<file path="src/rtl/am25ls_modcnt.sv">
// Up/down modulo counter with sync clear, parallel load, split count enables,
// terminal-count flag, cascadable ripple carry and a sticky wrap flag.
module am25ls_modcnt #(
    parameter int WIDTH     = 8,
    parameter bit MODULO_EN = 1'b1
) (
    input  logic             clk,
    input  logic             clr,
    input  logic [WIDTH-1:0] in,
    input  logic             load_,
    input  logic             ent_,
    input  logic             enp_,
    input  logic             ud,
    input  logic [WIDTH-1:0] lim,
    output logic [WIDTH-1:0] q,
    output logic             mxmn,
    output logic             rco_,
    output logic             wrap
);

    localparam logic [WIDTH-1:0] ONE = WIDTH'(1);

    logic [WIDTH-1:0] top;
    logic [WIDTH-1:0] q_d;
    logic [WIDTH-1:0] q_q;
    logic             wrap_d;
    logic             wrap_q;
    logic             at_top;
    logic             at_zero;

    // Binary mode terminates at all-ones; lim is then don't-care.
    assign top     = MODULO_EN ? lim : {WIDTH{1'b1}};
    // Values above top count as terminal so an out-of-range load wraps at once.
    assign at_top  = (q_q >= top);
    assign at_zero = (q_q == '0);

    always_comb begin
        q_d    = q_q;
        wrap_d = wrap_q;
        if (!load_) begin
            q_d    = in;
            wrap_d = 1'b0;
        end else if (!ent_ && !enp_) begin
            if (!ud) begin
                if (at_top) begin
                    q_d    = '0;
                    wrap_d = 1'b1;
                end else begin
                    q_d = q_q + ONE;
                end
            end else begin
                if (at_zero) begin
                    q_d    = top;
                    wrap_d = 1'b1;
                end else begin
                    q_d = q_q - ONE;
                end
            end
        end
    end

    always_ff @(posedge clk) begin
        if (clr) begin
            q_q    <= '0;
            wrap_q <= 1'b0;
        end else begin
            q_q    <= q_d;
            wrap_q <= wrap_d;
        end
    end

    // Purely combinational so ud/lim/ent_ changes show up in the same cycle.
    assign mxmn = (!ud && at_top) || (ud && at_zero);
    assign rco_ = !(mxmn && !ent_);
    assign q    = q_q;
    assign wrap = wrap_q;

endmodule

</file>
<file path="config.mk">
export PLATFORM = asap7
export DESIGN_NAME = am25ls_modcnt
export DESIGN_NICKNAME = d
export VERILOG_FILES = /design/src/rtl/am25ls_modcnt.sv
export SDC_FILE = /design/constraint.sdc
export NUM_CORES = 1
export LEC_CHECK = 0
export BUFFER_PORTS_ARGS = -buffer_cell BUFx2_ASAP7_75t_R
export CORE_AREA = 1 1 6.4 6.6
export CORNER = BC
export DETAILED_ROUTE_END_ITERATION = 8
export DIE_AREA = 0 0 7.4 7.6
export HOLD_SLACK_MARGIN = 6.0
export PLACE_DENSITY = 0.91
export SLEW_MARGIN = 20
export SYNTH_ARGS = -nofsm -noshare
export SYNTH_HDL_FRONTEND = slang
export SYNTH_SLANG_ARGS = --single-unit
</file>
<file path="constraint.sdc">
# times in ps, capacitances in fF
create_clock -name clk -period 299 [get_ports clk]
set_input_delay 29.9 -clock clk [delete_from_list [all_inputs] [get_ports clk]]
set_output_delay 29.9 -clock clk [all_outputs]
set_load 10 [all_outputs]
</file>
==> run metrics, run 1 <==
Syn Inst Count=about 130; CTS sink count=9; Synth cell types=34; DP Wirelength=between 200 and 300 um; Netlist Area Pre-Place=about 15 um2; hold_sp=in[1]; Fmax=3670 MHz; Vias=1,324; DRT iter0 DRCs=68; RD Place Congestion=between 0.4 and 0.5; drt wl/cell=1.71 um; worst r2r dst=q[7]; Worst Clk Skew=1.46 ps; static leakage power=~11 nW; # diodes=0; Worst Setup End Kind=output pin; CTS buffer count=3; syn avg cell area=about 0.12 um2; Final #Nets=between 150 and 200; final worst path period need=273 ps; Die ar.=approximately 56 um2; Setup CP Type=flip-flop to output pin; Area Overhead vs Synth=17.8%; Final Cycle Share=roughly nine tenths; Total Routing Usage GR=around 7.6%; Row Count=20; num ports=33; die outline width=7.40 um; DR WL M3=~170 um; M2 Track Usage GR=between 10% and 20%; ANT nets after route=0; Post-CTS Hold Buffers=0; Required @ worst endpoint=269 ps; DR pass1 iterations=3; drt total wl=roughly 330 um; total power=about 0.00018 W; post-DR vias/cell=6.79; WHS=around 15 ps; Layout fillers=between 150 and 200; Final Slew Violations=0; status=completed; Slew HR=between 70% and 80%; max-capacitance violation count=0; global-route M3 utilization=around 14%; clock root buffer=BUFx2; Tightest Pin Transition=between 60 and 70 ps; TritonCTS clock tree=done; flop-to-flop setup slack=about 84 ps; Worst Hold End=q[1]; final hold viol count=0; Pwr per Cell Area=between 10,000 and 15,000 mW/mm2; worst vdd ir=4.42 mV; worst-case reg-to-reg path depth=6; M4 GRT Util=under 10%; R2R Path Start=q[1]; die height=around 7.6 um; Worst EP arrival=243 ps; H-tree levels=1; Post-CTS Repair Setup Buffers=0; share of cells above drive strength 1=45.8%; Initial Util=approximately 52%; FF+latch area=around 2.6 um2; core area=a little under 30 um2; IO buf count=32; sequential share of the synthesized area=between 10% and 20%; DRC Markers=0; M2 WL=approximately 110 um; Yosys reg bits=9; Setup crit start kind=flip-flop; first-pass GRT wire length=between 500 and 600 um; Hold Crit Depth=2; Hold Path Class=input pin to flip-flop; post-layout util=61.6%; Post-CTS Resized=0; setup violators final=0; M4 wire length=~35 um; Multi-input gate area=~11 um2; Skew-Pair Late Insertion Delay=around 30 ps; setup TNS=0 ps; Longest Clk Path Bufs=2; clk slew on worst S/H paths=roughly 15 ps; RSZ-0062 raised after global routing=no; grt ovf=0; number of synthesis warnings=1; Synth Net Count=~150; vias in the first global route=approximately 1,300; GR peak layer=M2; Worst Path Max Fanout=11; largest net degree at the start of global routing=12
## stage by stage
step | setup WS (ps) | cells | area, um2
final | 26.5 | 195 | 17.8
after detailed placement | 62.3 | 191 | 17.5
after global routing | 20.4 | 195 | 17.8
after CTS | 27.7 | 195 | 17.8
after floorplan | 81.6 | 129 | 15.1
after global placement | 65.5 | 191 | 17.5
## logic make-up (layout without fill, tap and decap cells)
family / Yosys count / count (layout) / synth area share [%]
buffers and inverters: 26 / 52 / 12.0
flip-flops: 9 / 9 / 17.4
AND/OR/NAND/NOR: 41 / 41 / 25.4
AO/OA/AOI/OAI: 43 / 43 / 34.7
adder cells (fa/ha/maj): 2 / 2 / 1.74
XOR/XNOR: 8 / 8 / 8.79
## layout by cell type (no fill, tap or decap), drive strengths merged
master | synthesis | routed
OA22 | 1 | 1
OR4 | 2 | 2
AOI211 | 3 | 3
OA211 | 5 | 5
OAI21 | 2 | 2
AO211 | 1 | 1
OR3 | 4 | 4
AOI21 | 4 | 4
OR5 | 1 | 1
NOR2 | 3 | 3
XNOR2 | 7 | 7
OA21 | 6 | 6
MAJ | 2 | 2
AO21 | 11 | 11
OA33 | 1 | 1
DFFHQN | 9 | 9
BUF | 10 | 36
XOR2 | 1 | 1
AND2 | 3 | 3
AND3 | 14 | 14
AOI221 | 1 | 1
NAND2 | 5 | 5
AND4 | 2 | 2
AO22 | 1 | 1
INV | 16 | 16
AO32 | 1 | 1
AO221 | 6 | 6
OR2 | 7 | 7
## power breakdown
| group | total [W] | internal, W | switching (W) | leakage, nW |
|---|---|---|---|---|
| registers | 0.0000602 | 0.0000496 | 0.0000105 | 1.45 |
| clock network | 0.0000359 | 0.0000177 | 0.0000181 | 0.174 |
| logic | 0.0000882 | 0.0000418 | 0.0000464 | 8.89 |
| total | 0.000184 | 0.000109 | 0.0000751 | 10.5 |
## metal layers
metal | up-vias | share of wire [%]
M1 | 511 | -
M2 | 698 | 33
M3 | 94 | 50
M4 | 21 | 11
M5 | 0 | 6.3
M6 | 0 | 0
M7 | - | 0
## how the worst max path moves through the flow
| stage | from | endpoint | slack [ps] | depth (start not counted) |
|---|---|---|---|---|
| 2_1_floorplan | q[4] | rco_ | 82 | 7 |
| 4_1_cts | q[7] | rco_ | 28 | 6 |
| 5_1_grt | q[7] | rco_ | 20 | 6 |
| 3_5_place_dp | q[7] | rco_ | 62 | 6 |
| 6_report | q[7] | rco_ | 26 | 6 |
| 3_3_place_gp | q[7] | rco_ | 66 | 6 |
## worst max-delay path: stages, from the launching register on
cell	delay [ps]
DFFHQNx1	63
XNOR2x1	25
OR5x1	33
AO21x1	17
AND4x2	23
OR3x1	24
BUFx2	25
## sequential cells by signal, summed over array words and instances (netlist names)
signal	count
wrap	1
q	8
## Yosys cell counts
library cell / instances / area, um2
MAJx2: 2 / 0.262
OA211x2: 5 / 0.583
NOR2x1: 3 / 0.262
AND3x4: 1 / 0.204
OA22x2: 1 / 0.146
BUFx3: 3 / 0.262
OA33x2: 1 / 0.146
XOR2x2: 1 / 0.160
AND4x2: 2 / 0.233
BUFx4f: 1 / 0.117
AOI21x1: 4 / 0.467
BUFx6f: 4 / 0.583
AND3x1: 12 / 1.05
OA21x2: 6 / 0.612
AO32x1: 1 / 0.117
AO211x2: 1 / 0.233
OR5x1: 1 / 0.117
AOI221x1: 1 / 0.204
XNOR2x1: 3 / 0.525
AO22x1: 1 / 0.131
AND2x2: 3 / 0.262
AO21x1: 11 / 0.962
OR3x1: 4 / 0.350
OR4x1: 2 / 0.204
NAND2x1: 5 / 0.437
DFFHQNx1: 9 / 2.62
INVx1: 16 / 0.700
AND3x2: 1 / 0.102
OR2x2: 7 / 0.612
AOI211x1: 3 / 0.525
XNOR2x2: 4 / 0.642
OAI21x1: 2 / 0.233
BUFx2: 2 / 0.146
AO221x1: 6 / 0.875
## cell type report
class	count	share of cell area, %
Inverter	16	3.94
Clock buffer	4	1.64
Tap cell	40	6.56
Multi-Input combinational cell	94	60.0
Sequential cell	9	14.8
Timing Repair Buffer	32	13.1
(Power assumes the default switching activity.)
==> run 2: changes to the inputs <==
--- a/config.mk
+++ b/config.mk
@@ -12,6 +12,7 @@
 export DIE_AREA = 0 0 7.4 7.6
 export HOLD_SLACK_MARGIN = 6.0
 export PLACE_DENSITY = 0.91
+export RECOVER_POWER = 100
 export SLEW_MARGIN = 20
 export SYNTH_ARGS = -nofsm -noshare
 export SYNTH_HDL_FRONTEND = slang
==> run metrics, run 2 (synthesized netlist as in run 1, its figures left out) <==
Required @ worst endpoint=around 270 ps; worst-case reg-to-reg path depth=6; Final Slew Violations=0; Initial Util=a little over half; drt total wl=between 300 and 400 um; first-pass GRT wire length=~540 um; hold_sp=in[1]; H-tree levels=1; WHS=approximately 15 ps; largest net degree at the start of global routing=12; Fmax=approximately 3700 MHz; Setup CP Type=flip-flop to output pin; RSZ-0062 raised after global routing=no; flop-to-flop setup slack=around 81 ps; R2R Path Start=q[1]; most common cell after layout, fill and taps aside=BUFx2; IO buf count=32; DR WL M3=165 um; TritonCTS clock tree=done; die outline width=7.40 um; final setup margin=between 20 and 30 ps; Skew-Pair Late Insertion Delay=a little under 30 ps; max FFs per register=8; RD Place Congestion=approximately 0.49; Worst EP arrival=roughly 240 ps; grt ovf=0; Clk pwr share=19.5%; die height=~7.6 um; DR pass1 iterations=3; setup TNS=0 ps; clk slew on worst S/H paths=between 10 and 15 ps; vias in the first global route=around 1,300; CP Launch Point=q[7]; DRC Markers=0; Longest Clk Path Bufs=2; Post-CTS Repair Setup Buffers=0; Hold Path Class=input pin to flip-flop; num ports=33; Worst Setup End Kind=output pin; worst vdd ir=between 4 and 5 mV; CTS buffer count=3; clock root buffer=BUFx2; Die ar.=roughly 56 um2; Post-CTS Hold Buffers=0; ANT nets after route=0; Final Cycle Share=91.0%; Row Count=20; total power=0.000184 W; Tightest Pin Transition=roughly 70 ps; internal power=roughly 0.00011 W; drt wl/cell=about 1.7 um; Place WS=about 62 ps; final worst path period need=~270 ps; Total Routing Usage GR=under 10%; max-capacitance violation count=0; core area=roughly 29 um2; DRT iter0 DRCs=68; commonest non-fill, non-tap cells in the layout=BUFx2, INVx1, AND3x1; status=completed; Sw Pwr=0.0000750 W; static leakage power=about 10 nW; Area Overhead vs Synth=17.7%; Vias=1,320; setup violators final=0; Worst Clk Skew=between 1 and 1.5 ps; post-DR vias/cell=roughly 6.8; Slew HR=around 78%; Net Sw Frac=between 40% and 50%; worst r2r dst=q[7]; Worst Path Max Fanout=11; Final #Nets=178; Setup crit start kind=flip-flop; M2 WL=about 110 um; Post-CTS Resized=0; share of cells above drive strength 1=a little under half; # diodes=0; Logic pwr share=a little under half; M4 wire length=approximately 35 um; Worst Setup EP=rco_; DP Wirelength=261 um; Reg power frac=about a third; CTS sink count=9; Pwr per Cell Area=10,400 mW/mm2; final hold viol count=0
run 2: power by group through the flow:
| stage | logic [W] | registers, W | clock network [W] |
|---|---|---|---|
| after floorplan | 0.0000849 | 0.0000530 | 0 |
| after global placement | 0.0000869 | 0.0000611 | 0 |
| after detailed placement | 0.0000876 | 0.0000614 | 0 |
| after CTS | 0.0000879 | 0.0000601 | 0.0000360 |
| after global routing | 0.0000905 | 0.0000606 | 0.0000377 |
| final | 0.0000879 | 0.0000601 | 0.0000359 |
run 2: worst max-delay path: stages (launching register included):
cell      delay, ps
DFFHQNx1         63
XNOR2x1          25
OR5x1            33
AO21x1           17
AND4x2           23
OR3x1            24
BUFx2            25
run 2: per-stage QoR:
| stage | std cells | util [%] | instance area (um2) |
|---|---|---|---|
| after floorplan | 129 | - | 15.1 |
| after global placement | 191 | 60.6 | 17.5 |
| after detailed placement | 191 | 60.6 | 17.5 |
| after CTS | 195 | 61.6 | 17.8 |
| after global routing | 195 | 61.5 | 17.8 |
| final | 195 | 61.5 | 17.8 |
run 2: worst min-delay path by stage:
stage | slack, ps | depth (start not counted) | to
floorplan | 34 | 2 | q[6]
global placement | 46 | 2 | wrap
detailed placement | 48 | 2 | q[1]
CTS | 15 | 2 | q[1]
global route | 14 | 2 | q[1]
finish | 15 | 2 | q[1]
run 2: metal layers:
layer  vias to the layer above  global-route usage [%]  share of wire, %
M7                           -                       0                 0
M6                           0                       0                 0
M5                           0                    3.96               6.3
M4                          21                    3.04                11
M3                          94                    14.2                50
M2                         694                    16.3                33
M1                         511                       -                 -
run 2: cell type report:
class / instances / area [um2]
sequential: 9 / 2.62
fill: 157 / 11.1
tap: 40 / 1.17
inverter: 16 / 0.700
clock buffer: 4 / 0.292
multi-input combinational: 94 / 10.6
timing repair buffer: 32 / 2.33
==> run 3: changes to the inputs <==
--- a/config.mk
+++ b/config.mk
@@ -8,6 +8,7 @@
 export BUFFER_PORTS_ARGS = -buffer_cell BUFx2_ASAP7_75t_R
 export CORE_AREA = 1 1 6.4 6.6
 export CORNER = BC
+export CTS_BUF_LIST = BUFx8_ASAP7_75t_R
 export DETAILED_ROUTE_END_ITERATION = 8
 export DIE_AREA = 0 0 7.4 7.6
 export HOLD_SLACK_MARGIN = 6.0
==> run metrics, run 3 (synthesized netlist as in run 1, its figures left out) <==
commonest non-fill, non-tap cells in the layout=BUFx2, INVx1, AND3x1; Reg power frac=28.3%; Tightest Pin Transition=about 70 ps; hold_sp=in[1]; TritonCTS clock tree=done; placed cell area=around 17 um2; Initial Util=52.3%; drt wl/cell=between 1.5 and 2 um; CP Launch Point=q[7]; Slew HR=about 78%; setup violators final=0; post-DR vias/cell=~6.6; DR pass1 iterations=4; internal power=0.000138 W; fin cells=between 150 and 200; # diodes=0; grt ovf=0; final instance area=between 15 and 20 um2; Net Sw Frac=35.7%; cell family with most CP delay=simple AND/OR/NAND/NOR gates; final worst path period need=between 200 and 300 ps; RSZ-0062 raised after global routing=no; DRT iter0 DRCs=54; die height=7.60 um; Worst Path Max Fanout=11; IO buf count=32; Clk pwr share=about 30%; CP Cell Sequence=XNOR2x1, OR5x1, AO21x1, AND4x2, OR3x1, BUFx2; Final Slew Violations=0; DP Wirelength=between 200 and 300 um; Fmax=3660 MHz; static leakage power=approximately 11 nW; CTS sink count=9; largest net degree at the start of global routing=12; Setup crit start kind=flip-flop; Worst Clk Skew=approximately 0.88 ps; Required @ worst endpoint=~270 ps; clock root buffer=BUFx8; clk slew on worst S/H paths=between 8 and 9 ps; num ports=33; Post-CTS Resized=0; Row Count=20; Worst Setup End Kind=output pin; status=completed; ANT nets after route=0; first-pass GRT wire length=around 560 um; Vias=about 1,300; DRC Markers=0; Logic pwr share=between 40% and 50%; Final #Nets=about 180; Sw Pwr=0.0000764 W; H-tree levels=1; most common cell after layout, fill and taps aside=BUFx2; dpl cells=between 150 and 200; final hold viol count=0; R2R Path Start=q[1]; WP buf/inv=1; Max stage delay cell, worst path=DFFHQNx1; Die ar.=between 50 and 60 um2; core area=between 20 and 30 um2; Layout fillers=159; vias in the first global route=between 1,000 and 1,500; Area Overhead vs Synth=19.5%; Pwr per Cell Area=11,900 mW/mm2; Skew-Pair Late Insertion Delay=roughly 32 ps; setup TNS=0 ps; Max stage delay on crit path=around 61 ps; share of cells above drive strength 1=44.5%; Final Cycle Share=between 90% and 100%; Longest Clk Path Bufs=2; drt total wl=approximately 330 um; worst vdd ir=5.90 mV; RD Place Congestion=0.488; Post-CTS Hold Buffers=0; Post-CTS Repair Setup Buffers=0; die outline width=between 7 and 8 um; Setup CP Type=flip-flop to output pin; max-capacitance violation count=0; max FFs per register=8; Total Routing Usage GR=between 7 and 8%; CTS buffer count=3; Worst EP arrival=between 200 and 250 ps; Hold Path Class=input pin to flip-flop
[run 3: final cells by class]
type                            instances  area, um2  area share (%)
Clock buffer                            3      0.525            2.91
Clock inverter                          1     0.0437           0.243
Inverter                               16      0.700            3.88
Multi-Input combinational cell         94       10.6            59.0
Sequential cell                         9       2.62            14.6
Tap cell                               40       1.17            6.47
Timing Repair Buffer                   32       2.33            12.9
[run 3: power groups by stage]
stage	clock, W	combinational, W	sequential (W)
5_1_grt	0.0000684	0.0000906	0.0000610
2_1_floorplan	0	0.0000849	0.0000530
3_5_place_dp	0	0.0000876	0.0000614
3_3_place_gp	0	0.0000869	0.0000611
6_report	0.0000657	0.0000878	0.0000605
4_1_cts	0.0000661	0.0000879	0.0000605
[run 3: worst paths after layout]
kind	slack, ps	end	cells after the start
max reg2reg	82	q[7]	6
max	26	rco_	6
min	14	q[1]	2
min reg2reg	48	wrap	2
[run 3: per-stage QoR]
step	hold WS, ps	setup slack [ps]	power, W	util [%]
floorplan	34.4	81.6	0.000138	-
global placement	46.3	65.5	0.000148	60.6
detailed placement	47.7	62.3	0.000149	60.6
CTS	13.5	27.0	0.000215	62.5
global route	13.0	20.7	0.000220	62.5
finish	13.8	26.1	0.000214	62.5
[run 3: worst reg2reg max path, delay by kind of cell, from the launching register on]
family          cells  stage delay (ps)
compound gates      1               20
flops               1               61
simple gates        5              128
[run 3: routing by layer]
| layer | track usage, % | vias up | routed length [um] |
|---|---|---|---|
| M3 | 14.6 | 105 | 163 |
| M1 | - | 511 | - |
| M6 | 0 | 0 | 0 |
| M5 | 3.96 | 0 | 21 |
| M2 | 16.5 | 656 | 106 |
| M7 | 0 | - | 0 |
| M4 | 3.50 | 21 | 40 |
